===== src/rtl/display_pkg.sv =====
// display_pkg: shared types and helpers for the multiplexed display scanner
package display_pkg;

    typedef enum logic {BLANK, ON} scan_state_t;

    function automatic int idx_w(input int n);
        return (n > 1) ? $clog2(n) : 1;
    endfunction

endpackage


===== src/rtl/lz_blank_gen.sv =====
// lz_blank_gen: per-digit effective blank from shadow mask plus leading-zero suppression
module lz_blank_gen #(
    parameter int N_DIGITS = 4,
    parameter int DIGIT_W  = 4
) (
    input  logic [N_DIGITS*DIGIT_W-1:0] digits,
    input  logic [N_DIGITS-1:0]         mask,
    input  logic                        lz_suppress,
    output logic [N_DIGITS-1:0]         blank
);

    logic all_zero;

    // walk from the most significant digit down; digit 0 is never suppressed
    always_comb begin
        all_zero = 1'b1;
        blank    = mask;
        for (int k = N_DIGITS - 1; k >= 0; k--) begin
            all_zero = all_zero & (digits[k*DIGIT_W +: DIGIT_W] == '0);
            if (k > 0 && lz_suppress && all_zero)
                blank[k] = 1'b1;
        end
    end

endmodule


===== src/rtl/digit_scan_mux.sv =====
// digit_scan_mux: time-multiplexed digit scanner with dead-time and frame-synchronous shadow load
module digit_scan_mux
    import display_pkg::*;
#(
    parameter int N_DIGITS    = 4,
    parameter int DIGIT_W     = 4,
    parameter int REFRESH_DIV = 100000,
    parameter int DEAD_CYCLES = 1000
) (
    input  logic                         clk,
    input  logic                         rst,
    input  logic                         en,
    input  logic [N_DIGITS*DIGIT_W-1:0]  digits_in,
    input  logic [N_DIGITS-1:0]          blank_mask,
    input  logic                         lz_suppress,
    output logic [N_DIGITS-1:0]          an_n,
    output logic [DIGIT_W-1:0]           digit_out,
    output logic [$clog2(N_DIGITS)-1:0]  digit_idx,
    output logic                         frame_tick
);

    localparam int IW = idx_w(N_DIGITS);
    localparam int CW = $clog2(REFRESH_DIV);
    localparam logic [CW-1:0]       CNT_LAST = CW'(REFRESH_DIV - 1);
    localparam logic [CW-1:0]       CNT_DEAD = CW'(DEAD_CYCLES);
    localparam logic [IW-1:0]       IDX_LAST = IW'(N_DIGITS - 1);
    localparam logic [N_DIGITS-1:0] AN_ONE   = N_DIGITS'(1);

    logic [CW-1:0]                cnt, cnt_n;
    logic [IW-1:0]                idx, idx_n;
    scan_state_t                  state, state_n;
    logic [N_DIGITS*DIGIT_W-1:0]  shadow, shadow_n;
    logic [N_DIGITS-1:0]          smask, smask_n, eff_blank;
    logic                         slot_end, frame_end;

    // outputs are registered from next-state values so they line up with cnt/idx/state
    always_comb begin
        slot_end  = en && cnt == CNT_LAST;
        frame_end = slot_end && idx == IDX_LAST;
        cnt_n     = !en ? cnt : slot_end ? '0 : cnt + 1'b1;
        idx_n     = !slot_end ? idx : frame_end ? '0 : idx + 1'b1;
        state_n   = !en ? state : cnt_n == CNT_DEAD ? ON : slot_end ? BLANK : state;
        shadow_n  = frame_end ? digits_in : shadow;
        smask_n   = frame_end ? blank_mask : smask;
    end

    lz_blank_gen #(
        .N_DIGITS (N_DIGITS),
        .DIGIT_W  (DIGIT_W)
    ) u_lz_blank_gen (
        .digits      (shadow_n),
        .mask        (smask_n),
        .lz_suppress (lz_suppress),
        .blank       (eff_blank)
    );

    always_ff @(posedge clk or posedge rst) begin
        if (rst) begin
            cnt        <= '0;
            idx        <= '0;
            state      <= BLANK;
            shadow     <= '0;
            smask      <= '1;
            an_n       <= '1;
            digit_out  <= '0;
            digit_idx  <= '0;
            frame_tick <= 1'b0;
        end else begin
            cnt        <= cnt_n;
            idx        <= idx_n;
            state      <= state_n;
            shadow     <= shadow_n;
            smask      <= smask_n;
            frame_tick <= frame_end;
            if (en) begin
                an_n      <= (state_n == ON && !eff_blank[idx_n]) ? ~(AN_ONE << idx_n) : '1;
                digit_out <= shadow_n[idx_n*DIGIT_W +: DIGIT_W];
                digit_idx <= idx_n;
            end
        end
    end

endmodule


===== config.mk =====
export PLATFORM = ihp-sg13g2
export DESIGN_NAME = digit_scan_mux
export DESIGN_NICKNAME = d
export VERILOG_FILES = /design/src/rtl/display_pkg.sv /design/src/rtl/lz_blank_gen.sv /design/src/rtl/digit_scan_mux.sv
export SDC_FILE = /design/constraint.sdc
export NUM_CORES = 1
export LEC_CHECK = 0
export BUFFER_PORTS_ARGS = -buffer_cell sg13g2_buf_4
export CAP_MARGIN = 30
export CORE_ASPECT_RATIO = 1.2
export CORE_MARGIN = 20
export CORE_UTILIZATION = 51
export DETAILED_ROUTE_END_ITERATION = 8
export PLACE_DENSITY = 0.77
export SLEW_MARGIN = 20
export SYNTH_ARGS = -nofsm -noshare
export SYNTH_HDL_FRONTEND = slang
export SYNTH_SLANG_ARGS = --single-unit

===== constraint.sdc =====
create_clock -name clk -period 1.3 [get_ports clk]
set_input_delay 0.065 -clock clk [delete_from_list [all_inputs] [get_ports clk]]
set_output_delay 0.065 -clock clk [all_outputs]
set_load 0.03 [all_outputs]

==> impl.org, run 1 <==
** Outcome
- The flow ran to the end, but the final reports show violations.
- Failing checks :: setup timing

** Power
- In this run the static leakage power is 0.199 uW.
- Power per unit of standard cell area :: around 550 nW/um^2
- The worst-case IR drop observed on VDD is between 3000 and 4000 uV.

** Critical path
- The worst setup path is captured at a register.
- The number of buffers and inverters on the critical path is 1.
- At the worst endpoint, the required time is 1.41 ns.
- At the worst endpoint, the arrival time is about 1.5 ns.
- The cell family contributing the most delay on the critical path is simple AND/OR/NAND/NOR gates.
- Worst setup slack for register-to-register paths :: -0.03 ns
- Ordered cell list for the critical path :: nand2b_1 > or4_1 > nor3_2 > xnor2_1 > buf_2 > a221oi_1 > a21oi_1
- In this run the worst path has a maximum fanout of 4.
- Cell with the largest stage delay on the worst path :: or4_1
- R2r worst-path depth :: 7
- The worst register-to-register path begins at cnt[5]$_DFF_PP0_.
- The worst register-to-register path ends at digit_out[0]$_DFFE_PP0P_.
- STA classifies the critical path startpoint as a register.
- Stage delay of the slowest cell on the critical path :: ~0.24 ns
- Category of the critical setup timing path :: register to register

** Logic synthesis
- Synth cell types :: 27
- In this run, synthesis produced a sequential element count of 51.
- Cell area after technology mapping :: 4440 sq um
- Synth Area per Inst :: between 15 and 20 sq um
- Number of cells produced by synthesis :: between 200 and 250
- The share of the Yosys chip area taken by registers is around 56%.
- Number of warning messages in the yosys log :: 1
- The number of nets handed over by synthesis was 250.

** STA
- Least setup slack across all paths after layout :: -0.0343 ns
- The worst path uses 103% of the clock period.
- The number of max-fanout violations in the final report is 0.
- Setup repair after global routing could not meet its margin everywhere.
- Derived from the worst setup path, the maximum achievable clock frequency is about 750 MHz.
- In this run the tightest slew margin relative to its limit is about nine tenths.
- Hold timing on the final database bottoms out at a slack of 0.0212 ns.
- Fin. max-slew vios :: 0
- The clock arrives with between 0.006 and 0.007 ns of skew.
- Final Hold Viols :: 0
- Slew of the pin with the lowest slew margin :: between 0.2 and 0.25 ns
- Setup violations remaining at the end of the flow were counted as 3.
- Subtracting the final worst setup slack from the clock period gives between 1 and 1.5 ns.

** Place
- Number of buffers inserted by port buffering :: 34
- Global placement routability congestion :: ~0.5
- Before CTS, the worst setup slack after placement is -0.101 ns.
- Half-perimeter wire length of the detailed placement result :: about 6400 microns
- In this run, placement finished with an instance count of between 300 and 400.

** Clocking
- Root Buffer Master :: buf_4
- Buffers inserted during clock tree synthesis total 9.
- The clock net in this run drives a total of just over 50 sinks.
- Clock-pin slew was measured on the worst setup and hold paths at roughly 0.05 ns.
- Clock Tree Buf Depth :: 2
- At the later pin of the worst-skew pair, clock insertion delay measures about 0.23 ns.
- TritonCTS clock tree :: done
- CTS HTree Levels :: 3

** Floorplanning
- The die covers 17800 sq um.
- Count of pins on the block boundary :: 35
- Once the floorplan was initialized, standard cells occupied 53.1% of the core.
- Chip width :: 125 microns
- Core area :: between 8000 and 9000 sq um
- The floorplan step set the die height to roughly 140 microns.
- The floorplan has 26 rows.
- Total number of tap cells :: 0

** Route
- After detailed routing, the number of vias per cell comes to between 5 and 6.
- The detail route stage leaves a number of antenna-violating nets equal to 0.
- Routed length per placed instance :: around 24 microns
- Number of DRC violations after detailed routing :: 0
- Vias after detailed routing :: between 2000 and 2500
- Detailed-routing iteration count for the pre-antenna-repair pass :: 4
- After the first detailed-routing iteration, the DRC count stood at between 90 and 100.
- Total wire length after detailed routing :: between 8000 and 9000 microns

** Global route
- Entering global routing, the biggest net connects 9 pins.
- The first global-routing pass estimated approximately 13000 microns of wire.
- The initial antenna violation count came to 0.
- The via count of the first global-routing pass came to between 1500 and 2000.
- Aggregate global routing overflow :: 0
- Across every metal layer, demand over resource in global routing totals 6.56%.

** Hold path
- The path with the worst hold slack has its endpoint at shadow[7]$_DFF_PP0_.
- Hold Path Stages :: 2
- The path class of the tightest hold or removal check is input port to register.
- In this run the most critical hold path is launched from digits_in[7].

** Finish
- Reg area :: about 2500 sq um
- Cells with a size suffix above 1 make up between 20 and 25% of the layout.
- Net total in the final layout :: around 360
- The library cell used most frequently in the layout, excluding fill and tap cells, is buf_1.
- Leaving out fill and tap cells, the most frequent cells in the layout are 51 x buf_1, 47 x dfrbpq_1, 43 x buf_4.
- For this run, the number of standard cells in the final layout without fillers is approximately 340.
- For this run, the share of the core covered by cells in the final layout is roughly 70%.
- Area growth from synthesis to layout :: 31.5%
- Filler instances :: between 300 and 400
- Antenna cell count :: 0
- The multi-input combinational cells in the finished layout cover a total of 1830 sq um.

** Job
- The tool flagged a number of max-cap violations equal to 0.
==> cells by family (layout without fill, tap and decap cells) <==
kind of cell	after synthesis	in the layout	share of synthesized area (%)
buffers and inverters	21	138	3.03
DFF	51	51	56.3
xor gates and xnor gates	17	17	5.56
AOI/OAI and AO/OA	28	28	6.54
muxes	27	27	11.0
and+or+nand+nor	82	82	17.5
==> what timing repair did <==
item | 4_1_cts | 5_1_grt
gates resized for setup | 6 | 17
pin swaps | 6 | 22
setup buffers | 3 | 13
endpoints found under the hold margin | 3 | 7
hold buffers | 3 | 7
setup endpoints to repair | 24 | 28
==> metrics by stage <==
stage | instance area [sq um] | setup TNS (ns) | power (uW)
2_1_floorplan | 4460 | 0 | 2460
3_3_place_gp | 5320 | -0.0917 | 2580
3_5_place_dp | 5320 | -0.447 | 2600
4_1_cts | 5560 | -0.0125 | 3190
5_1_grt | 5840 | -1.62 | 3300
6_report | 5840 | -0.0630 | 3210
==> worst register-to-register path: cells and delay by family, from the launching register on <==
family | cells | stage delay, ns
simple gates | 3 | 0.49
buf+inv | 1 | 0.11
flops | 1 | 0.20
xor+xnor | 1 | 0.14
compound gates | 2 | 0.28
==> Yosys cell counts, drive strengths merged <==
library cell  instances  area [sq um]
a21o                  2          25.4
a21oi                10          90.7
a221oi                5          72.6
a22oi                 1          10.8
and2                  9          81.6
and3                  4          50.8
and4                  2          29.0
buf                  10          74.4
dfrbpq               51          2500
inv                  11          59.9
mux2                 27           490
nand2                13          94.3
nand2b                7          63.5
nand3                 7          63.5
nand3b                1          12.7
nand4                 7          76.2
nor2                 11          79.8
nor2b                 2          18.1
nor3                  9          96.2
nor4                  5          54.4
o21ai                10          90.7
or2                   3          27.2
or4                   2          29.0
xnor2                11           160
xor2                  6          87.1
==> how the worst max path moves through the flow <==
stage                                  from                       end  slack [ns]  depth (start not counted)
after floorplan            cnt[1]$_DFF_PP0_  digit_out[0]$_DFFE_PP0P_       0.005                          6
after global placement     cnt[5]$_DFF_PP0_  digit_out[0]$_DFFE_PP0P_       -0.02                          7
after detailed placement   cnt[5]$_DFF_PP0_  digit_out[0]$_DFFE_PP0P_       -0.10                          7
after CTS                 cnt[10]$_DFF_PP0_  digit_out[0]$_DFFE_PP0P_       -0.01                          7
after global routing       cnt[5]$_DFF_PP0_           state$_DFF_PP0_       -0.10                          9
final                      cnt[5]$_DFF_PP0_  digit_out[0]$_DFFE_PP0P_       -0.03                          7
==> flip-flops by register name (all words and copies together) (netlist names) <==
name and cells:
frame_tick 1, idx 2, smask 4, an_n 4
digit_out 4, cnt 17, state 1, shadow 16
digit_idx 2
==> area by class of cell <==
cell class,count,share of cell area (%)
clock inverter,5,0.466
clock buffer,9,2.24
multi-input combinational,154,31.4
timing repair buffer,113,21.9
sequential,51,42.9
inverter,11,1.03
==> per-layer routing <==
layer	part of all wire [%]	global-route usage (%)	vias up	wire length, microns
Metal2	60	18.4	923	5010
Metal3	37	9.04	42	3110
Metal5	0	0	-	0
Metal1	-	-	1069	-
Metal4	3.0	0.162	0	251
==> where the power goes <==
part / switching [uW] / total, uW / internal (uW)
sequential: 54.3 / 2310 / 2250
combinational: 135 / 295 / 160
clock: 338 / 605 / 267
total: 527 / 3210 / 2680
Power figures use the tool's default switching activity.
==> run 2, diff against run 1 <==
Settings changed: REMOVE_ABC_BUFFERS from default to 1.
==> run 2 against run 1 <==
  * The flow now finishes without violations
  * Non-clock buffer count down 12
  * Core utilization shrank 1.7 points
  * Setup slack gained 0.054 ns
  * Final area down 2.4%
  * Combinational power decreased by 5%
  * Clock skew grew 0.0067 ns
  * Sequential cell count unchanged
  * Sequential share of layout area up 1.2 points
  * Total power fell by 0.13%
  * Critical path type unchanged
==> impl.org, run 2 (synthesis gave the netlist of run 1 again) <==
** Clocking
- Root Buffer Master :: buf_4
- Clock sinks :: 51
- TritonCTS clock tree :: done
- TritonCTS buffer count :: 9
- CTS HTree Levels :: 3
- Clock Tree Buf Depth :: 2
- Skew-Pair Late Insertion Delay :: roughly 0.23 ns
- Worst-path clk slew :: about 0.060 ns

** Hold path
- Hold Path Sink :: shadow[11]$_DFF_PP0_
- In this run the worst hold path is classified as input port to register.
- The worst hold path was traced through 2 stages.
- Beginning of the worst hold path :: digits_in[11]

** STA
- Clk_skew :: ~0.013 ns
- For the pin with the worst max-slew slack, the measured transition is 0.236 ns.
- Fin crit period :: 1.28 ns
- The final number of max-transition violations came to 0.
- Setup violations remaining at the end of the flow were counted as 0.
- The final critical path takes up 98.5% of the cycle.
- The hold violation total from the final report was 0.
- Setup repair after global routing could not meet its margin everywhere.
- Hold timing on the final database bottoms out at a slack of ~0.025 ns.
- The worst path meets setup with approximately 0.020 ns of slack.
- Worst slew slack as a fraction of its limit :: between 90% and 100%
- The number of max-fanout violations in the final report is 0.
- Max Clk Rate :: roughly 780 MHz

** Route
- The first detailed-routing pass took 4 iterations.
- The final route contains roughly 2000 vias.
- The detail route stage leaves a number of antenna-violating nets equal to 0.
- After detailed routing, the number of remaining DRC violations is 0.
- Dividing the detail-routed via count by the number of cells gives between 5 and 6.
- Count of routing violations after the opening detailed-route iteration :: about 120
- Routed length per placed instance :: between 20 and 25 microns
- Wires add up to approximately 7800 microns.

** Place
- Once detailed placement completed, the half-perimeter wirelength came to between 6000 and 7000 microns.
- Global placement routability congestion :: between 0.4 and 0.5
- Post-placement cell area :: ~5300 sq um
- Number of buffers inserted by port buffering :: 34
- Prior to clock tree synthesis, the placed netlist has a worst setup slack of -0.0468 ns.

** Critical path
- Worst setup slack for register-to-register paths :: between 0.015 and 0.02 ns
- Ordered cell list for the critical path :: nor3_2 > nand4_1 > buf_2 > or4_1 > or2_2 > buf_4 > mux2_1
- Crit-path max FO :: 6
- In this run the critical register-to-register path is captured at shadow[15]$_DFF_PP0_.
- Stage delay of the slowest cell on the critical path :: 0.21 ns
- The startpoint identified for the worst register-to-register timing path is cnt[14]$_DFF_PP0_.
- Critical path data required time :: approximately 1.4 ns
- The critical path in this run is classified as register to register.
- The worst setup path is launched from a register.
- The worst setup path is captured at a register.
- For the worst setup path, the data arrival time is 1.39 ns.
- Measured in cells, the most critical reg-to-reg path has a length of 7.
- The slowest stage of the critical path is the or4_1 cell.

** Finish
- The area growth from synthesis to layout is 28.4%.
- The register with the most flip-flops in the layout has 17 of them.
- Fin area :: about 5700 sq um
- The largest registers in the layout are cnt: 17 flops, shadow: 16 flops.
- In the final layout, flip-flops and latches occupy between 2000 and 3000 sq um.
- Leaving out fill and tap cells, the most frequent cell in the layout is buf_4.
- Net total in the final layout :: around 350
- The number of antenna diodes in the final layout is 0.
- Ranked by flip-flop count, first place goes to cnt.
- Measured on the finished design, the core utilization comes to 68.2%.
- Cells with a size suffix above 1 make up between 20% and 30% of the layout.
- After filler insertion, the fill cell instance count of the layout stands at 389.
- In the layout the commonest cells are 47 x buf_4, 46 x buf_1, 42 x dfrbpq_1.
- Multi-input logic area :: 1830 sq um

** Outcome
- The flow ran to the end, and the final reports show no timing, DRC or antenna violations.

** Floorplanning
- Count of pins on the block boundary :: 35
- Total number of tap cells :: 0
- Initial Util :: ~53%
- In this run the standard cell core region covers around 8300 sq um.
- Overall die area :: roughly 18000 sq um
- Chip width :: between 100 and 150 microns
- Count of standard-cell rows :: 26
- Height of the die :: about 140 microns

** Global route
- Number of antenna violations at the first check in global routing :: 0
- Global-route wire length before repair :: roughly 12000 microns
- Entering global routing, the biggest net connects 9 pins.
- Global routing finished with a remaining overflow of 0.
- Global routing used 6.23% of the available tracks.
- The via count of the first global-routing pass came to between 1500 and 2000.

** Power
- Tot Pwr :: ~3200 uW
- Power spread over the standard cell area amounts to 562 nW/um^2.
- Summed over all cells, the static leakage comes to just over 0.2 uW.
- VDD sags by at most roughly 11000 uV.

** Job
- Max-cap violations in this run came to 0.
## run 2: cell count changes in the layout (fill, tap and decap cells not counted), sizes merged
cell and change:
buf -5, dlygate4sd3 -7
## run 2: how the worst max path moves through the flow
stage          cells after the start  slack [ns]              start                       end
3_3_place_gp                       6       0.005   cnt[2]$_DFF_PP0_       an_n[1]$_DFFE_PP1P_
3_5_place_dp                       6       -0.05   cnt[2]$_DFF_PP0_       an_n[1]$_DFFE_PP1P_
6_report                           7        0.02  cnt[14]$_DFF_PP0_      shadow[15]$_DFF_PP0_
2_1_floorplan                      6       -0.20  cnt[12]$_DFF_PP0_  digit_out[0]$_DFFE_PP0P_
5_1_grt                            9       -0.06  cnt[14]$_DFF_PP0_  digit_out[3]$_DFFE_PP0P_
4_1_cts                            6      -0.001   cnt[5]$_DFF_PP0_      shadow[15]$_DFF_PP0_
## run 2: through the flow
| stage | setup TNS (ns) | std cells |
|---|---|---|
| finish | 0 | 331 |
| global route | -0.986 | 331 |
| CTS | -0.00178 | 321 |
| detailed placement | -0.198 | 302 |
| global placement | 0 | 302 |
| floorplan | -3.39 | 216 |
## run 2: critical path, delay by kind of cell (launching register included)
kind / cells / cell delay, ns
buffers and inverters: 2 / 0.22
muxes: 1 / 0.13
DFF: 1 / 0.20
and+or+nand+nor: 4 / 0.60
## run 2: cell type report
class / instances / share of cell area, %
Clock buffer: 9 / 2.29
Clock inverter: 5 / 0.478
Inverter: 11 / 1.05
Multi-Input combinational cell: 154 / 32.1
Sequential cell: 51 / 44.1
Timing Repair Buffer: 101 / 19.9
## run 2: report_power, final
group,switching (uW),internal (uW),total (uW)
clock network,335,267,602
logic,130,149,279
registers,56.5,2260,2320
total,521,2680,3200
## run 2: timing repair
action / in CTS / in global routing
pin swaps: 4 / 22
endpoints found under the setup margin: 28 / 28
hold endpoints to repair: 3 / 0
setup buffers: 2 / 11
resized for setup: 8 / 17
hold buffers: 3 / 0
## run 2: routing by layer
metal	wire [microns]	global-route usage [%]	share of wire, %
Metal2	4600	17.6	59
Metal3	2970	8.61	38
Metal4	263	0	3.4
Metal5	0	0	0
==> run 3, diff against run 2 <==
Settings changed: CORE_ASPECT_RATIO 1.2 to 0.8, SETUP_SLACK_MARGIN from default to 0.02.
==> run 3 against run 2 <==
  * The flow now finishes with violations (setup timing)
  * Total power is 0.73% higher
  * Setup slack lost 0.057 ns
  * Sequential power barely moved
  * Critical path type unchanged
==> impl.org, run 3 (synthesis gave the netlist of run 1 again) <==
** Outcome
- Outcome :: finished, violations left
- Failing checks :: setup timing

** Route
- Detailed routing placed a total of between 3000 and 4000 microns of wire on Metal3.
- The routed design has between 8000 and 9000 microns of wire.
- Routed via count divided by cell count :: between 5 and 6
- Number of DRC violations after detailed routing :: 0
- The first TritonRoute pass finished after 4 iterations.
- In this run the remaining antenna-violating nets after routing total 0.
- Count of routing violations after the opening detailed-route iteration :: 97
- Vias after detailed routing :: roughly 2000
- After detailed routing, the average wire length per cell comes to 25.2 microns.
- The detailed router used layers up to and including Metal4.
- For this block, wires on Metal2 add up to about 4300 microns.
- Total Metal4 wirelength after detailed routing :: approximately 210 microns

** Floorplanning
- Height of the die :: 123 microns
- Initial Util :: a little over half
- Overall die area :: approximately 18000 sq um
- Total number of tap cells :: 0
- The floorplan has 21 rows.
- Count of pins on the block boundary :: 35
- From left edge to right edge, the die measures around 140 microns.
- Core area :: ~8200 sq um

** Critical path
- STA classifies the critical path endpoint as a register.
- The critical path is of the register to register type.
- Critical path data required time :: between 1 and 1.5 ns
- Critical path launch point :: cnt[1]$_DFF_PP0_
- The worst setup path is launched from a register.
- Source of the worst register-to-register timing path :: cnt[1]$_DFF_PP0_
- Data on the critical path arrives at its endpoint at roughly 1.5 ns.
- Crit-path max FO :: 5

** Finish
- Area growth from synthesis to layout :: 29.6%
- The register with the most flip-flops in the layout has 17 of them.
- Excluding fillers, the count of instances in the completed layout stands at 335.
- Leaving out fill and tap cells, the most frequent cells in the layout are 49 x buf_1, 47 x dfrbpq_1, 44 x buf_4.
- Leaving out fill and tap cells, the most frequent cell in the layout is buf_1.
- Antenna cell count :: 0
- Largest regs :: cnt: 17 flops, shadow: 16 flops
- Largest reg by FF count :: cnt
- The final layout contains 356 nets.
- The layout has between 300 and 400 filler cells.
- Share of post-route cells with drive strength above 1 :: ~21%

** Global route
- Entering global routing, the biggest net connects 9 pins.
- Number of antenna violations at the first check in global routing :: 0
- Global routing consumed, over all layers together, under 10% of the routing resources.
- Summed over all layers, the global routing overflow is 0.
- The first global-routing pass estimated approximately 13000 microns of wire.
- The via count of the first global-routing pass was 2101.

** STA
- Max Clk Rate :: 748 MHz
- Slew of the pin with the lowest slew margin :: 0.229 ns
- Worst Hold Slack :: approximately 0.02 ns
- Fin crit period :: 1.34 ns
- The number of max-fanout violations in the final report came to 0.
- For the final routed database, the setup TNS stands at -0.551 ns.
- Setup repair after global routing could not meet its margin everywhere.
- Final worst-path cycle share :: 103%
- Setup violations remaining at the end of the flow were counted as 23.
- For the final database, setup skew stands at around 0.0074 ns.
- Least setup slack across all paths after layout :: -0.0370 ns
- Fin. max-slew vios :: 0
- Worst slew slack as a fraction of its limit :: 90.8%
- The hold violation total from the final report is 0.

** Place
- Counting tap cells, the placed design contains a total of about 300 instances.
- Number of buffers inserted by port buffering :: 34
- Half-perimeter wire length of the detailed placement result :: around 6000 microns
- Global placement routability congestion :: 0.496

** Clocking
- In this run the number of H-tree levels came out at 3.
- Root Buffer Master :: buf_4
- Worst-path clk slew :: ~0.05 ns
- CTS saw 51 sinks.
- TritonCTS clock tree :: done
- Clock Tree Buf Depth :: 2
- TritonCTS created 9 clock buffers.
- Skew-Pair Late Insertion Delay :: about 0.23 ns

** Hold path
- The tightest min-delay check is of the input port to register type.
- Beginning of the worst hold path :: digits_in[15]

** Power
- Summed over all cells, the static leakage comes to between 0.15 and 0.2 uW.
- Power per unit of standard cell area :: around 560 nW/um^2
- Peak VDD IR :: ~4200 uV

** Job
- Max-cap violations in this run came to 0.
-- run 3: cell types whose count changed in the layout (fill, tap and decap cells not counted), moves of 3 or more --
| cell | delta |
|---|---|
| dfrbpq_2 | -5 |
| dlygate4sd3_1 | +4 |
| buf_4 | -3 |
| dfrbpq_1 | +5 |
| buf_1 | +3 |
-- run 3: through the flow --
| step | utilization (%) | power (uW) | setup WS [ns] | instance area [sq um] |
|---|---|---|---|---|
| finish | 69.9 | 3230 | -0.0370 | 5750 |
| global route | 69.9 | 3330 | -0.118 | 5750 |
| CTS | 68.0 | 3210 | -0.0188 | 5600 |
| detailed placement | 63.9 | 2600 | -0.0836 | 5260 |
| global placement | 63.9 | 2590 | -0.0344 | 5260 |
| floorplan | - | 2450 | -0.201 | 4360 |
-- run 3: worst max-delay path, stage by stage, from the launching register on --
cell and delay, ns:
dfrbpq_1 0.20, and4_1 0.22, and3_2 0.19, nand4_1 0.13
a221oi_1 0.21, a21oi_2 0.15, buf_1 0.10, inv_1 0.03
-- run 3: power breakdown --
part	total, uW	switching, uW	internal (uW)
combinational	323	153	171
sequential	2310	50.8	2260
clock	595	329	267
total	3230	532	2690
-- run 3: final cells by class --
type | instances | area (sq um) | share of cell area (%)
Sequential cell | 51 | 2510 | 43.6
Multi-Input combinational cell | 154 | 1830 | 31.9
Timing Repair Buffer | 105 | 1190 | 20.7
Clock buffer | 9 | 131 | 2.27
Inverter | 11 | 59.9 | 1.04
Clock inverter | 5 | 27.2 | 0.473
-- run 3: repair_timing --
action                     4_1_cts  5_1_grt
hold endpoints to repair         3        4
setup buffers                   11        5
gates resized for setup         13        8
pin swaps                        8       10
hold buffers                     3        4
setup endpoints to repair       28       33
-- run 3: path summary, 6_finish.rpt --
| kind | slack, ns | cells past startpoint | to |
|---|---|---|---|
| min reg2reg | 0.29 | 2 | smask[2]$_DFF_PP1_ |
| min | 0.02 | 2 | shadow[15]$_DFF_PP0_ |
| max | -0.04 | 7 | state$_DFF_PP0_ |
| max in group asynchronous | 0.80 | 3 | shadow[10]$_DFF_PP0_ |
| max reg2reg | -0.04 | 7 | state$_DFF_PP0_ |
| min in group asynchronous | 0.21 | 2 | cnt[16]$_DFF_PP0_ |
-- run 3: routing by layer --
metal   vias to the layer above  global-route usage (%)
Metal1                     1050                       -
Metal2                      889                    15.0
Metal3                       53                    11.3
Metal4                        0                       0
Metal5                        -                       0
